### src/rtl/timer_sched_pkg.sv
// Shared definitions for the timer scheduler: FSM states, default sizing
// and the index-width helper used by the top and the round-robin picker.
package timer_sched_pkg;

    localparam int unsigned NREQ_DEF = 4;
    localparam int unsigned CW_DEF   = 4;

    typedef enum logic [2:0] {
        ST_IDLE,
        ST_START,
        ST_WAIT,
        ST_FIN,
        ST_ABORT
    } state_e;

    function automatic int unsigned idx_w(input int unsigned n);
        if (n > 1) return $clog2(n);
        return 1;
    endfunction

endpackage

### src/rtl/timer_sched_if.sv
// Requester/timer-side bundle of the timer scheduler; master drives requests
// and the timer expiry, slave (the scheduler) drives grants and timer control.
interface timer_sched_if
    import timer_sched_pkg::*;
#(
    parameter int unsigned NREQ = NREQ_DEF,
    parameter int unsigned CW   = CW_DEF
);

    logic [NREQ-1:0]    REQ;
    logic [NREQ*CW-1:0] CNT;
    logic               POUT_ONE;
    logic               TRG_ONE;
    logic               MODE;
    logic               TMR_R;
    logic [NREQ-1:0]    GNT;
    logic [NREQ-1:0]    DONE;
    logic               BUSY;

    modport master (
        output REQ, CNT, POUT_ONE,
        input  TRG_ONE, MODE, TMR_R, GNT, DONE, BUSY
    );

    modport slave (
        input  REQ, CNT, POUT_ONE,
        output TRG_ONE, MODE, TMR_R, GNT, DONE, BUSY
    );

endinterface

### src/rtl/timer_sched_rr_pick.sv
// Combinational round-robin picker: first asserted request strictly after
// the last-served index, wrapping modulo NREQ.
module rr_pick
    import timer_sched_pkg::*;
#(
    parameter int unsigned NREQ = NREQ_DEF,
    parameter int unsigned IW   = idx_w(NREQ)
) (
    input  logic [NREQ-1:0] req_i,
    input  logic [IW-1:0]   last_i,
    output logic            valid_o,
    output logic [IW-1:0]   idx_o
);

    logic [IW-1:0] cand;

    always_comb begin
        valid_o = 1'b0;
        idx_o   = '0;
        cand    = '0;
        // Scan last+1 .. last+NREQ so the last-served requester ranks lowest.
        for (int unsigned i = 1; i <= NREQ; i++) begin
            cand = IW'((32'(last_i) + i) % NREQ);
            if (!valid_o && req_i[cand]) begin
                valid_o = 1'b1;
                idx_o   = cand;
            end
        end
    end

endmodule

### src/rtl/timer_sched.sv
// Shares one restartable timer among NREQ requesters: round-robin grant,
// one trigger per grant, counts expiries down to completion or abort.
module timer_sched
    import timer_sched_pkg::*;
#(
    parameter int unsigned NREQ = NREQ_DEF,
    parameter int unsigned CW   = CW_DEF
) (
    input  logic         CLK,
    input  logic         R_N,
    timer_sched_if.slave bus
);

    localparam int unsigned IW = idx_w(NREQ);

    state_e          state_q, state_d;
    logic [IW-1:0]   idx_q, idx_d;
    logic [IW-1:0]   last_q, last_d;
    logic [CW-1:0]   rem_q, rem_d;
    logic [NREQ-1:0] gnt_q, gnt_d;
    logic [NREQ-1:0] done_q, done_d;

    logic            pick_valid;
    logic [IW-1:0]   pick_idx;
    logic [CW-1:0]   cnt_sel;

    rr_pick #(
        .NREQ (NREQ),
        .IW   (IW)
    ) u_pick (
        .req_i   (bus.REQ),
        .last_i  (last_q),
        .valid_o (pick_valid),
        .idx_o   (pick_idx)
    );

    assign cnt_sel = bus.CNT[32'(pick_idx) * CW +: CW];

    always_comb begin
        state_d = state_q;
        idx_d   = idx_q;
        last_d  = last_q;
        rem_d   = rem_q;
        gnt_d   = gnt_q;
        done_d  = '0;
        unique case (state_q)
            ST_IDLE: begin
                if (pick_valid) begin
                    idx_d           = pick_idx;
                    rem_d           = (cnt_sel == '0) ? CW'(1) : cnt_sel;
                    gnt_d           = '0;
                    gnt_d[pick_idx] = 1'b1;
                    state_d         = ST_START;
                end
            end
            ST_START: state_d = ST_WAIT;
            ST_WAIT: begin
                // Final expiry outranks a same-cycle withdrawal.
                if (bus.POUT_ONE && rem_q == CW'(1)) begin
                    done_d[idx_q] = 1'b1;
                    gnt_d         = '0;
                    state_d       = ST_FIN;
                end else if (!bus.REQ[idx_q]) begin
                    gnt_d   = '0;
                    state_d = ST_ABORT;
                end else if (bus.POUT_ONE) begin
                    rem_d = rem_q - CW'(1);
                end
            end
            ST_FIN, ST_ABORT: begin
                last_d  = idx_q;
                state_d = ST_IDLE;
            end
            default: state_d = ST_IDLE;
        endcase
    end

    always_ff @(posedge CLK or negedge R_N) begin
        if (!R_N) begin
            state_q <= ST_IDLE;
            idx_q   <= '0;
            last_q  <= IW'(NREQ - 1);
            rem_q   <= '0;
            gnt_q   <= '0;
            done_q  <= '0;
        end else begin
            state_q <= state_d;
            idx_q   <= idx_d;
            last_q  <= last_d;
            rem_q   <= rem_d;
            gnt_q   <= gnt_d;
            done_q  <= done_d;
        end
    end

    assign bus.TRG_ONE = (state_q == ST_START);
    assign bus.TMR_R   = (state_q == ST_ABORT);
    assign bus.BUSY    = (state_q != ST_IDLE);
    assign bus.MODE    = 1'b1;
    assign bus.GNT     = gnt_q;
    assign bus.DONE    = done_q;

endmodule

### src/flat_wrapper.sv
// flat-port wrapper written by rule: the top's interface ports become plain ports
module timer_sched_flat import timer_sched_pkg::*;
#(
    parameter int unsigned NREQ = NREQ_DEF,
    parameter int unsigned CW   = CW_DEF
)
  (CLK, R_N, bus_REQ, bus_CNT, bus_POUT_ONE, bus_TRG_ONE, bus_MODE, bus_TMR_R, bus_GNT, bus_DONE, bus_BUSY);
  timer_sched_if #(.NREQ(NREQ), .CW(CW)) bus_i ();
  input  logic CLK;
  input  logic R_N;
  input wire logic [$bits(bus_i.REQ)-1:0] bus_REQ;
  input wire logic [$bits(bus_i.CNT)-1:0] bus_CNT;
  input wire logic [$bits(bus_i.POUT_ONE)-1:0] bus_POUT_ONE;
  output wire logic [$bits(bus_i.TRG_ONE)-1:0] bus_TRG_ONE;
  output wire logic [$bits(bus_i.MODE)-1:0] bus_MODE;
  output wire logic [$bits(bus_i.TMR_R)-1:0] bus_TMR_R;
  output wire logic [$bits(bus_i.GNT)-1:0] bus_GNT;
  output wire logic [$bits(bus_i.DONE)-1:0] bus_DONE;
  output wire logic [$bits(bus_i.BUSY)-1:0] bus_BUSY;
  assign bus_i.REQ = bus_REQ;
  assign bus_i.CNT = bus_CNT;
  assign bus_i.POUT_ONE = bus_POUT_ONE;
  assign bus_TRG_ONE = bus_i.TRG_ONE;
  assign bus_MODE = bus_i.MODE;
  assign bus_TMR_R = bus_i.TMR_R;
  assign bus_GNT = bus_i.GNT;
  assign bus_DONE = bus_i.DONE;
  assign bus_BUSY = bus_i.BUSY;
  timer_sched #(.NREQ(NREQ), .CW(CW)) u_core (.CLK(CLK), .R_N(R_N), .bus(bus_i));
endmodule
### config.mk
export PLATFORM = ihp-sg13g2
export DESIGN_NAME = timer_sched_flat
export DESIGN_NICKNAME = d
export VERILOG_FILES = /design/src/rtl/timer_sched_pkg.sv /design/src/rtl/timer_sched_if.sv /design/src/rtl/timer_sched_rr_pick.sv /design/src/rtl/timer_sched.sv /design/src/flat_wrapper.sv
export SDC_FILE = /design/constraint.sdc
export NUM_CORES = 1
export LEC_CHECK = 0
export ABC_AREA = 1
export BUFFER_PORTS_ARGS = -buffer_cell sg13g2_buf_2
export CAP_MARGIN = 10
export CELL_PAD_IN_SITES_DETAIL_PLACEMENT = 0
export CELL_PAD_IN_SITES_GLOBAL_PLACEMENT = 1
export CORE_ASPECT_RATIO = 1.4
export CORE_MARGIN = 20
export CORE_UTILIZATION = 44
export CTS_CLUSTER_SIZE = 6
export DETAILED_ROUTE_END_ITERATION = 10
export PLACE_DENSITY = 0.89
export SLEW_MARGIN = 10
export SYNTH_ARGS = -nofsm -noshare
export SYNTH_HDL_FRONTEND = slang
export SYNTH_HIERARCHICAL = 1
export SYNTH_SLANG_ARGS = --single-unit
### constraint.sdc
create_clock -name CLK -period 3 [get_ports CLK]
set_input_delay 0.3 -clock CLK [delete_from_list [all_inputs] [get_ports CLK]]
set_output_delay 0.3 -clock CLK [all_outputs]
set_load 0.05 [all_outputs]
# Yosys cells after proc, flatten, opt, wreduce, memory -nomap -nowiden
# Cells that the tools add are included.
# op_classes
magnitude_cmp	8
add_sub_neg	5
mux	38
eq_ne	10
shift	1
n_reduce_logical	18
# ops
cell	n
4-bit two-way mux	10
2-bit by 3-bit < comparator with 1-bit output, second input constant	6
4-bit case mux with 2 select lines	2
16-bit by 5-bit variable part select with 4-bit output	1
1-bit two-way mux	11
1-bit binary-select mux with 2-bit select	5
3-bit two-way mux	3
3-bit case mux with 3 select lines	1
2-bit two-way mux	4
3-bit by 2-bit == test with 1-bit output, second input constant	2
1-bit logical AND	6
5-bit AND reduction	1
2-bit by 1-bit adder with 2-bit output, second input constant	2
2-bit adder, second input constant	2
1-bit demux with 2-bit select	2
4-bit by 1-bit == test with 1-bit output, second input constant	1
2-bit by 1-bit >= comparator with 1-bit output, second input constant	2
4-bit zero test	1
2-bit by 1-bit inequality test with 1-bit output, second input constant	2
2-bit inequality test, second input constant	2
2-bit AND reduction	2
4-bit by 1-bit subtractor with 4-bit output, second input constant	1
3-bit by 1-bit == test with 1-bit output, second input constant	1
3-bit == test, second input constant	1
other kinds (7)	9
# word_totals
output_inout_bits	12
reg_bits	19
inputBits	23
word_cells	86

# Depth between registers and ports, before layout
# Gate-level depths: netlist of run 1.
# depth
depth_word	19
depth_mapped	19
mapped_depth_nobuf	18

# By module
# The synthesis of run 1 kept the hierarchy.
# by_module_without_submodules
mod	cells_per_inst	n_inst	seq_area_each_um2	area_each_um2
timer_sched	150	1	930.8	1999.5
rr_pick	48	1	0.0	469.9

# Worst setup path after synthesis of run 1
# No wires, ideal clock.
# synth_path
kind	register to register
start	register u_core.last_q[0]
end	register u_core.rem_q[1]
slack_ps	1620
t_required_ps	2873
period_less_slack_ps	1380
setup_ps	127
stages_incl_launch_ff	17
path_buffers	1
t_arrival_ps	1252
cell_sequence	dfrbpq_1 -> inv_1 -> buf_16 -> inv_8 -> nand2_1 -> nand2_2 -> nor2_2 -> nor2_1 -> nand2_1 -> nand3_1 -> nor2_1 -> nand2_1 -> o21ai_1 -> nor2_1 -> o21ai_1 -> nand2_1 -> o21ai_1
# synth_via
elab_chain_cells	18
elab_cells_between_ends	33
cone_classes	4 x add/sub; 1 x eq/ne; 1 x shift; 19 x mux; 8 x reduce/logical
# synth_lines
item	line	source
start: declaration	timer_sched.sv:18	logic [IW-1:0] last_q, last_d;
start signal: assignment	timer_sched.sv:82	last_q <= IW'(NREQ - 1);
start signal: assignment	timer_sched.sv:89	last_q <= last_d;
2-bit by 1-bit adder with 2-bit output	timer_sched_rr_pick.sv:23	cand = IW'((32'(last_i) + i) % NREQ);
1-bit binary-select mux with 2-bit select	timer_sched_rr_pick.sv:24	if (!valid_o && req_i[cand]) begin
1-bit two-way mux (not written as such)	timer_sched_rr_pick.sv:24	
1-bit two-way mux	timer_sched_rr_pick.sv:24	
1-bit zero test	timer_sched_rr_pick.sv:24	
1-bit logical AND	timer_sched_rr_pick.sv:24	
1-bit two-way mux	timer_sched_rr_pick.sv:24	
1-bit zero test	timer_sched_rr_pick.sv:24	
[... 3 more ...]	n/a	
1-bit logical AND	timer_sched_rr_pick.sv:24	
2-bit two-way mux (*)	timer_sched_rr_pick.sv:24	
via u_core.pick_idx[1]	timer_sched.sv:24	logic [IW-1:0] pick_idx;
16-bit by 5-bit variable part select with 4-bit output (*)	timer_sched.sv:37	assign cnt_sel = bus.CNT[32'(pick_idx) * CW +: CW];
4-bit zero test	timer_sched.sv:50	rem_d = (cnt_sel == '0) ? CW'(1) : cnt_sel;
4-bit two-way mux (*)	timer_sched.sv:50	
4-bit two-way mux (*)	timer_sched.sv:48	if (pick_valid) begin
4-bit case mux with 2 select lines (*)	timer_sched.sv:46	unique case (state_q)
end signal: assignment	timer_sched.sv:90	rem_q <= rem_d;
end: declaration	timer_sched.sv:19	logic [CW-1:0] rem_q, rem_d;
# The timed path passes the listed nets; every way through them passes the cells marked *. The select of a mux whose other input is x is not followed.
# A chain may end at the register's enable or synchronous reset.

# Final worst setup path of run 1
# Ends and elaborated chain as after synthesis.

==> results of run 1 <==
[final cells by class]
type | count | area, um2
inverter | 30 | 187
clock buffer | 5 | 72.6
sequential | 19 | 931
clock inverter | 1 | 5.44
multi-input combinational | 145 | 1280
timing repair buffer | 37 | 328
fill | 354 | 2420
tie | 1 | 7.26
[registers in the layout, summed over array words and instances (netlist names)]
| register | flops |
|---|---|
| u_core/bus.DONE | 4 |
| u_core/bus.GNT | 4 |
| u_core/idx_q | 2 |
| u_core/last_q | 2 |
| u_core/rem_q | 4 |
| u_core/state_q | 3 |
[how the worst min path moves through the flow]
stage                      startpoint                 end  slack (ps)  depth (start not counted)
floorplan             u_core/idx_q[1]  u_core/bus.DONE[1]         290                          1
global placement    u_core/bus.GNT[1]   u_core/bus.GNT[1]         280                          2
detailed placement  u_core/bus.GNT[1]   u_core/bus.GNT[1]         290                          2
CTS                 u_core/bus.GNT[1]   u_core/bus.GNT[1]         300                          2
global route                      R_N   u_core/state_q[1]         310                          1
finish              u_core/bus.GNT[1]   u_core/bus.GNT[1]         300                          2
[layer usage]
metal / track usage (%) / vias up
Metal5: 0 / -
Metal4: 0 / 0
Metal3: 7.03 / 8
Metal2: 14.8 / 532
Metal1: - / 717
[worst max-delay path, stage by stage, from the launching register on]
cell      delay, ps
dfrbpq_1        170
inv_1            60
buf_1           230
nor2_2          100
nor2_2          100
nand2_2          70
nand2_2          40
nor2_1           50
nand2_1          40
nand3_1         150
nor2_1          220
nand2_1          90
o21ai_1          50
nor2_1           70
o21ai_1          90
nand2_1          70
o21ai_1          40
[power by group]
part           switching, uW  total, uW  internal, uW
clock network           54.3        116          62.1
registers               48.6        528           479
logic                    504        773           268
[stage by stage]
step	hold slack, ps	total power, uW	instance area, um2
floorplan	290	1160	2470
global placement	285	1300	2730
detailed placement	286	1300	2730
CTS	296	1420	2810
global route	309	1540	2810
finish	296	1420	2810
[synthesized netlist by cell type, drive strengths merged, types with 2 or more instances]
| cell | count | share of area, % |
|---|---|---|
| dfrbpq | 19 | 38 |
| nand4 | 6 | 2.6 |
| xnor2 | 2 | 1.2 |
| nor2 | 23 | 7.8 |
| o21ai | 17 | 6.2 |
| nor3 | 8 | 2.9 |
| nor2b | 9 | 3.3 |
| nand2 | 58 | 19 |
| inv | 30 | 7.6 |
| buf | 3 | 2.7 |
| a21o | 2 | 1.0 |
| a21oi | 4 | 1.7 |
| nand2b | 2 | 0.73 |
| nand3 | 10 | 3.7 |
[cells by family after synthesis]
group / Yosys count / synth area share [%]
xor gates and xnor gates: 3 / 1.76
DFF: 19 / 37.7
and+or+nand+nor: 119 / 41.0
other: 1 / 0.294
AOI/OAI and AO/OA: 23 / 8.96
buffers and inverters: 33 / 10.3
==> flow_summary.toml, run 1 <==
[run_status]
status = "completed"

[detailed_routing]
drt-pass1-iter-count = 4
highest-signal-layer = "Metal4"
post_drt_wl_per_cell_um = 19.3
wl_metal3_um = 1800
vias_per_cell = 5.28
drc_errors = 0
wl_metal2_um = 2780
wl_um = 4600
dr_wl_metal4_um = 24
drt_iter0_drc = 41
postRouteAntennaNets = 0
num_vias = 1257

[sta]
tns_ps = 0
finalMaxSlewViolations = 0
max_slew_margin_pct = 88.8
rsz0062_at_grt = "false"
finalCritPeriodShare_pct = 58.4
worst_slack_ps = 1250
worstMarginPinSlew_ps = 280
hold_viol_final = 0
setup_viol = 0
fin_crit_ps = 1750
clock.fmax_mhz = 571
clock_skew_ps = 3.42
drv_fanout = 0

[setup_path]
startpoint = "u_core/last_q[0]"
cp_data_required_time_ps = 3060
crit-reg2reg-launch = "u_core/last_q[0]"
setup.worst_path.class = "flop to flop"
cp-start-kind = "flop"
worstPathMaxFanout = 8
endpoint_kind = "flop"
critical_path_arrival_ps = 1810
r2r-end = "u_core/rem_q[1]"
r2r_slack_ps = 1250
cp-endpoint = "u_core/rem_q[1]"
r2r_cells = 16

[clock_network]
cts_tree = "built"
clockRootBuffer = "buf_4"
insertion_delay_ps = 190
cts_setup_buffers = 0
cts_buffers = 5
cts_resized = 0
clkSinkCount = 19
clk_path_buf_depth = 2
htreeDepth = 2
clk_pin_slew_ps = 40
postCtsHoldBufs = 0

[floorplan]
coreArea_um2 = 5230
die_y_um = 129
io_pins = 35
num_rows = 22
dieArea_um2 = 13300
nWellTaps = 0
start_util_pct = 47.2
die_x_um = 103

[power_and_ir_drop]
powerDensity_nw_per_um2 = 504
p_leak_uw = 0.157
vdd_drop_max_mv = 17.5

[grt]
grt_usage_pct = 5.17
antenna_found_initial = 0
grt_pass1_wl_um = 7420
grt_pass1_vias = 1330
grt.overflow.total = 0
grt_max_degree = 9

[synth]
synth_top_flop_cell = "dfrbpq_1"
synth_cell_types = 27
synth_area_um2 = 2470
synth.yosys.seq_area_share_pct = 37.7
postSynthAreaPerCell_um2 = 12.5
synth-seq-cells = 19
synth_nets = 221
synthCells = 198
yosys_warnings = 5

[worst_hold_path]
min_path_type = "flop to flop"

[placement]
dp_slack_ps = 1250
placedCellCount = 232
detailed_place_hpwl_um = 3850
place.gp.congestion = 0.487
port_buffers = 33

[cells_and_area]
diodes = 0
final_common_cell = "nand2_1"
final_cell_mix = "48 x nand2_1, 33 x buf_2, 26 x inv_1"
nets = 262
fin_util_pct = 53.7
drive_gt1_share_pct = 26.1
finalNonFillerCells = 238
syn_to_final_growth_pct = 13.7

[job]
max_cap_viol_count = 0
Note: power is estimated with default switching activity, not from simulation.
==> run 2, diff against run 1 <==
Settings changed: ABC_AREA 1 to 0, CORE_UTILIZATION 44 to 37, PLACE_DENSITY 0.89 to 0.79.
Clock period 3 ns to 1.6 ns, I/O delays scaled along.
==> run 2 against run 1 <==
  * Clock power up 91%
  * Critical path depth shrank 7
  * Sequential power grew 84%
  * Final cell count down 32%
  * Maximum frequency is 17% higher
  * Final area down 15%
  * Register-to-register slack lost 1100 ps
  * First-iteration DRC count is 20% higher
  * Area after synthesis decreased by 16%
  * Non-clock buffer count is 4 higher
  * Critical endpoint is now u_core/rem_q[0]
==> flow_summary.toml, run 2 <==
[sta]
clock_skew_ps = 5.31
worstMarginPinSlew_ps = 331
fin_crit_ps = 1500
hold_viol_final = 0
setup_viol = 0
drv_fanout = 0
tns_ps = 0
rsz0062_at_grt = "false"
finalCritPeriodShare_pct = 93.6
hold_ws_ps = 191
finalMaxSlewViolations = 0
clock.fmax_mhz = 668
max_slew_margin_pct = 86.8

[synth]
synth_nets = 145
synth_area_leaders = "dfrbpq_1 45%, mux4_1 9.2%, o21ai_1 5.3%"
synth.yosys.seq_area_share_pct = 45.1
synth_area_um2 = 2060
postSynthAreaPerCell_um2 = 16.9
yosysTopAreaCell = "dfrbpq_1"
synth-seq-cells = 19
yosys_warnings = 5
synth_top_flop_cell = "dfrbpq_1"
synthCells = 122
yosysMostFrequentCell = "dfrbpq_1"
synth_cell_types = 28
synth_common_cells = "19 x dfrbpq_1, 14 x inv_1, 12 x o21ai_1, 8 x nor3_1"
yosys.area.top_type_share_pct = 45.1

[grt]
grt_max_degree = 9
grt_pass1_vias = 979
grt_use_metal2_pct = 11.5
grt_use_metal3_pct = 6.92
grt_usage_pct = 4.43
top_usage_layer = "Metal2"
antenna_found_initial = 0
grtUsagemetal4_pct = 0
grt.overflow.total = 0
grt_pass1_wl_um = 6320

[detailed_routing]
num_vias = 989
vias_per_cell = 6.10
postRouteAntennaNets = 0
wl_um = 4110
drt-pass1-iter-count = 4
drc_errors = 0
post_drt_wl_per_cell_um = 25.4
drt_iter0_drc = 49

[floorplan]
io_pins = 35
nWellTaps = 0
coreArea_um2 = 5230
num_rows = 22
die_x_um = 103
start_util_pct = 39.5
dieArea_um2 = 13200
die_y_um = 128

[run_status]
status = "completed"

[cells_and_area]
final_cell_mix = "33 x buf_2, 19 x dfrbpq_1, 15 x inv_1"
syn_to_final_growth_pct = 16.0
stdcell_area_um2 = 2390
fin_util_pct = 45.8
final_common_cell = "buf_2"
drive_gt1_share_pct = 25.3
diodes = 0
nets = 186

[setup_path]
endpoint_kind = "flop"
critPathMaxStageDelay_ps = 270
cp_slowest_cell = "a221oi_1"
setup.worst_path.class = "flop to flop"
crit_path_frequent_cell = "o21ai_1"
critical_path_arrival_ps = 1550
worstPathCellList = "inv_1 -> o21ai_1 -> o21ai_1 -> a221oi_1 -> buf_1 -> mux4_1 -> nor3_1 -> o21ai_1 -> o21ai_1"
cp-start-kind = "flop"
startpoint = "u_core/last_q[0]"
cp_data_required_time_ps = 1650
worstPathMaxFanout = 6
crit-reg2reg-launch = "u_core/last_q[0]"

[power_and_ir_drop]
p_sw_uw = 685
swShare_pct = 33.7
p_total_uw = 2030
powerDensity_nw_per_um2 = 849
intPower_uw = 1350
combPwrFrac_pct = 41.2
p_leak_uw = 0.185
seq_power_share_pct = 47.9
power_frac_clock_pct = 10.9
vdd_drop_max_mv = 6.65

[job]
max_cap_viol_count = 0

[clock_network]
clkSinkCount = 19
cts_tree = "built"
cts_setup_buffers = 0
cts_resized = 0
htreeDepth = 2
insertion_delay_ps = 190
clockRootBuffer = "buf_4"
clk_pin_slew_ps = 40
postCtsHoldBufs = 0
cts_buffers = 5
clk_path_buf_depth = 2

[worst_hold_path]
min_path_type = "input pin to async pin"

[placement]
placed_area_um2 = 2320
detailed_place_hpwl_um = 3400
port_buffers = 33
place.gp.congestion = 0.596
-- run 2: cell count changes after synthesis, moves of 4 or more --
| cell | change |
|---|---|
| o21ai_1 | -5 |
| nor2b_1 | -6 |
| nand2_2 | -9 |
| nand3_1 | -5 |
| nor2_2 | -7 |
| nand2_1 | -41 |
| nor2_1 | -11 |
| nand4_1 | -5 |
| inv_1 | -11 |
| a21oi_1 | +4 |
| a22oi_1 | +6 |
| mux4_1 | +5 |
-- run 2: cells by family (layout without fill, tap and decap cells) --
| kind of cell | Yosys count | count (layout) | synth area share [%] |
|---|---|---|---|
| AOI/OAI and AO/OA | 30 | 30 | 14.7 |
| buffers and inverters | 21 | 61 | 8.80 |
| DFF | 19 | 19 | 45.1 |
| muxes | 7 | 7 | 11.0 |
| other | 1 | 1 | 0.352 |
| and+or+nand+nor | 44 | 44 | 20.1 |
-- run 2: area by class of cell --
cell class                      instances  area [um2]
Clock inverter                          1        5.44
Inverter                               14        76.2
Timing Repair Buffer                   41         357
Multi-Input combinational cell         81         943
Clock buffer                            5        72.6
Tie cell                                1        7.26
Fill cell                             337        2840
Sequential cell                        19         931
-- run 2: path summary, 6_finish.rpt --
path / end / slack (ps) / cells past startpoint
max in group asynchronous: u_core/idx_q[1] / 1130 / 2
max: u_core/rem_q[0] / 100 / 9
min in group CLK: u_core/bus.DONE[3] / 300 / 5
max reg2reg: u_core/rem_q[0] / 100 / 9
min: u_core/bus.DONE[1] / 190 / 1
min reg2reg: u_core/rem_q[3] / 310 / 2
-- run 2: worst max-delay path, delay by kind of cell (launching register included) --
family | cells | cell delay (ps)
simple gates | 1 | 120
compound gates | 5 | 580
mux | 1 | 180
buf+inv | 2 | 290
flops | 1 | 200
-- run 2: metal layers --
layer / routed length (um) / share of wire [%]
Metal2: 2200 / 53
Metal3: 1860 / 45
Metal4: 49 / 1.2
Metal5: 0 / 0
-- run 2: power groups by stage --
| stage | combinational [uW] | clock, uW | sequential [uW] |
|---|---|---|---|
| floorplan | 675 | 0 | 998 |
| global placement | 821 | 0 | 972 |
| detailed placement | 837 | 0 | 980 |
| CTS | 841 | 227 | 973 |
| global route | 915 | 250 | 987 |
| finish | 837 | 221 | 973 |
-- run 2: metrics by stage --
stage / instances / setup WS (ps)
3_3_place_gp: 156 / 141
2_1_floorplan: 122 / 309
4_1_cts: 162 / 93.8
6_report: 162 / 103
5_1_grt: 162 / 19.8
3_5_place_dp: 156 / 38.9
==> run 3, diff against run 2 <==
==> constraint.sdc (replaced) <==
create_clock -name CLK -period 1.6 [get_ports CLK]
set_input_delay 0.24 -clock CLK [delete_from_list [all_inputs] [get_ports CLK]]
set_output_delay 0.24 -clock CLK [all_outputs]
set_load 0.05 [all_outputs]
==> run 3 against run 2 <==
  * Power is 0.66% higher
  * Clock power up 3%
  * Sequential share of layout area down 0.059 points
  * Global-route usage increased by 0.34 points
  * Critical path type unchanged
  * Highest routed layer unchanged
  * Final area increased by 0.15%
  * Register-to-register slack improved by 90 ps
  * Largest cell class unchanged
  * Combinational power is 2% higher
  * Utilization increased by 0.069 points
  * First-iteration DRC count up 67%
==> flow_summary.toml, run 3 (same netlist as run 2, synthesis figures left out) <==
[floorplan]
start_util_pct = 39.5
dieArea_um2 = 13200
nWellTaps = 0
die_x_um = 103
num_rows = 22
io_pins = 35
coreArea_um2 = 5230
die_y_um = 128

[grt]
grt_max_degree = 9
antenna_found_initial = 0
grt.overflow.total = 0
grt_usage_pct = 4.76
grt_pass1_wl_um = 6750
grt_pass1_vias = 1060

[sta]
clock.fmax_mhz = 711
clock_skew_ps = 2.25
fin_crit_ps = 1410
rsz0062_at_grt = "false"
worst_slack_ps = 194
hold_viol_final = 0
max_slew_margin_pct = 86.0
worstMarginPinSlew_ps = 351
hold_ws_ps = 300
tns_ps = 0
drv_fanout = 0
setup_viol = 0
finalCritPeriodShare_pct = 87.9
finalMaxSlewViolations = 0

[placement]
detailed_place_hpwl_um = 3330
place.gp.congestion = 0.598
dp_slack_ps = 118
port_buffers = 33
placed_area_um2 = 2320

[worst_hold_path]
min_path_type = "input pin to async pin"

[power_and_ir_drop]
vdd_drop_max_mv = 6.00
p_leak_uw = 0.186
powerDensity_nw_per_um2 = 853
p_total_uw = 2040

[detailed_routing]
drt-pass1-iter-count = 4
drt_iter0_drc = 82
num_vias = 1031
wl_um = 4140
vias_per_cell = 6.36
postRouteAntennaNets = 0
drc_errors = 0
post_drt_wl_per_cell_um = 25.5

[setup_path]
setup.worst_path.class = "flop to flop"
worstPathCellList = "inv_1 -> mux2_1 -> a22oi_1 -> o21ai_1 -> buf_2 -> mux4_1 -> nor3_1 -> o21ai_1 -> o21ai_1"
r2r_cells = 9
crit_path_frequent_cell = "o21ai_1"
endpoint_kind = "flop"
cp-start-kind = "flop"
cp_slowest_cell = "mux4_1"
crit_buf_inv = 2
cp_data_required_time_ps = 1660
worstPathMaxFanout = 7
cpLargestDelayFamily = "multiplexers"
worst-path-stages = 9
critPathMaxStageDelay_ps = 280
critical_path_arrival_ps = 1470

[cells_and_area]
diodes = 0
syn_to_final_growth_pct = 16.2
stdcell_area_um2 = 2400
final_common_cell = "buf_2"
fill_cells = 330
final_cell_mix = "35 x buf_2, 19 x dfrbpq_1, 15 x inv_1"
nets = 186
drive_gt1_share_pct = 26.5

[clock_network]
cts_setup_buffers = 0
insertion_delay_ps = 190
cts_tree = "built"
clk_path_buf_depth = 2
cts_resized = 0
postCtsHoldBufs = 0
clk_pin_slew_ps = 40
clkSinkCount = 19
cts_buffers = 5
htreeDepth = 2
clockRootBuffer = "buf_4"

[run_status]
status = "completed"

[job]
max_cap_viol_count = 0
run 3: cell count changes in the layout (fill, tap and decap cells not counted):
| cell | change |
|---|---|
| buf_2 | +2 |
| buf_1 | -2 |
run 3: metrics by stage:
step	util (%)	std cells
3_5_place_dp	44.3	156
6_report	45.8	162
5_1_grt	45.8	162
3_3_place_gp	44.3	156
2_1_floorplan	-	122
4_1_cts	45.8	162
run 3: cell type report:
type | instances | area (um2) | area share (%)
Multi-Input combinational cell | 81 | 943 | 39.4
Sequential cell | 19 | 931 | 38.8
Timing Repair Buffer | 41 | 361 | 15.1
Inverter | 14 | 76.2 | 3.18
Clock buffer | 5 | 72.6 | 3.03
Tie cell | 1 | 7.26 | 0.303
Clock inverter | 1 | 5.44 | 0.227
run 3: worst paths after layout:
check / end / start / slack (ps)
min: u_core/bus.DONE[1] / R_N / 300
max reg2reg: u_core/rem_q[0] / u_core/last_q[1] / 190
min reg2reg: u_core/rem_q[3] / u_core/rem_q[3] / 300
max: u_core/rem_q[0] / u_core/last_q[1] / 190
max in group asynchronous: u_core/state_q[0] / R_N / 1030
min in group CLK: u_core/rem_q[3] / u_core/rem_q[3] / 300
run 3: per-layer routing:
layer	up-vias	track usage, %	wire, um
Metal5	-	0	0
Metal4	0	0.114	183
Metal3	30	7.35	1860
Metal2	466	12.3	2090
Metal1	535	-	-
run 3: power breakdown:
| group | internal [uW] | switching (uW) |
|---|---|---|
| combinational | 362 | 491 |
| sequential | 870 | 94.4 |
| clock | 117 | 110 |
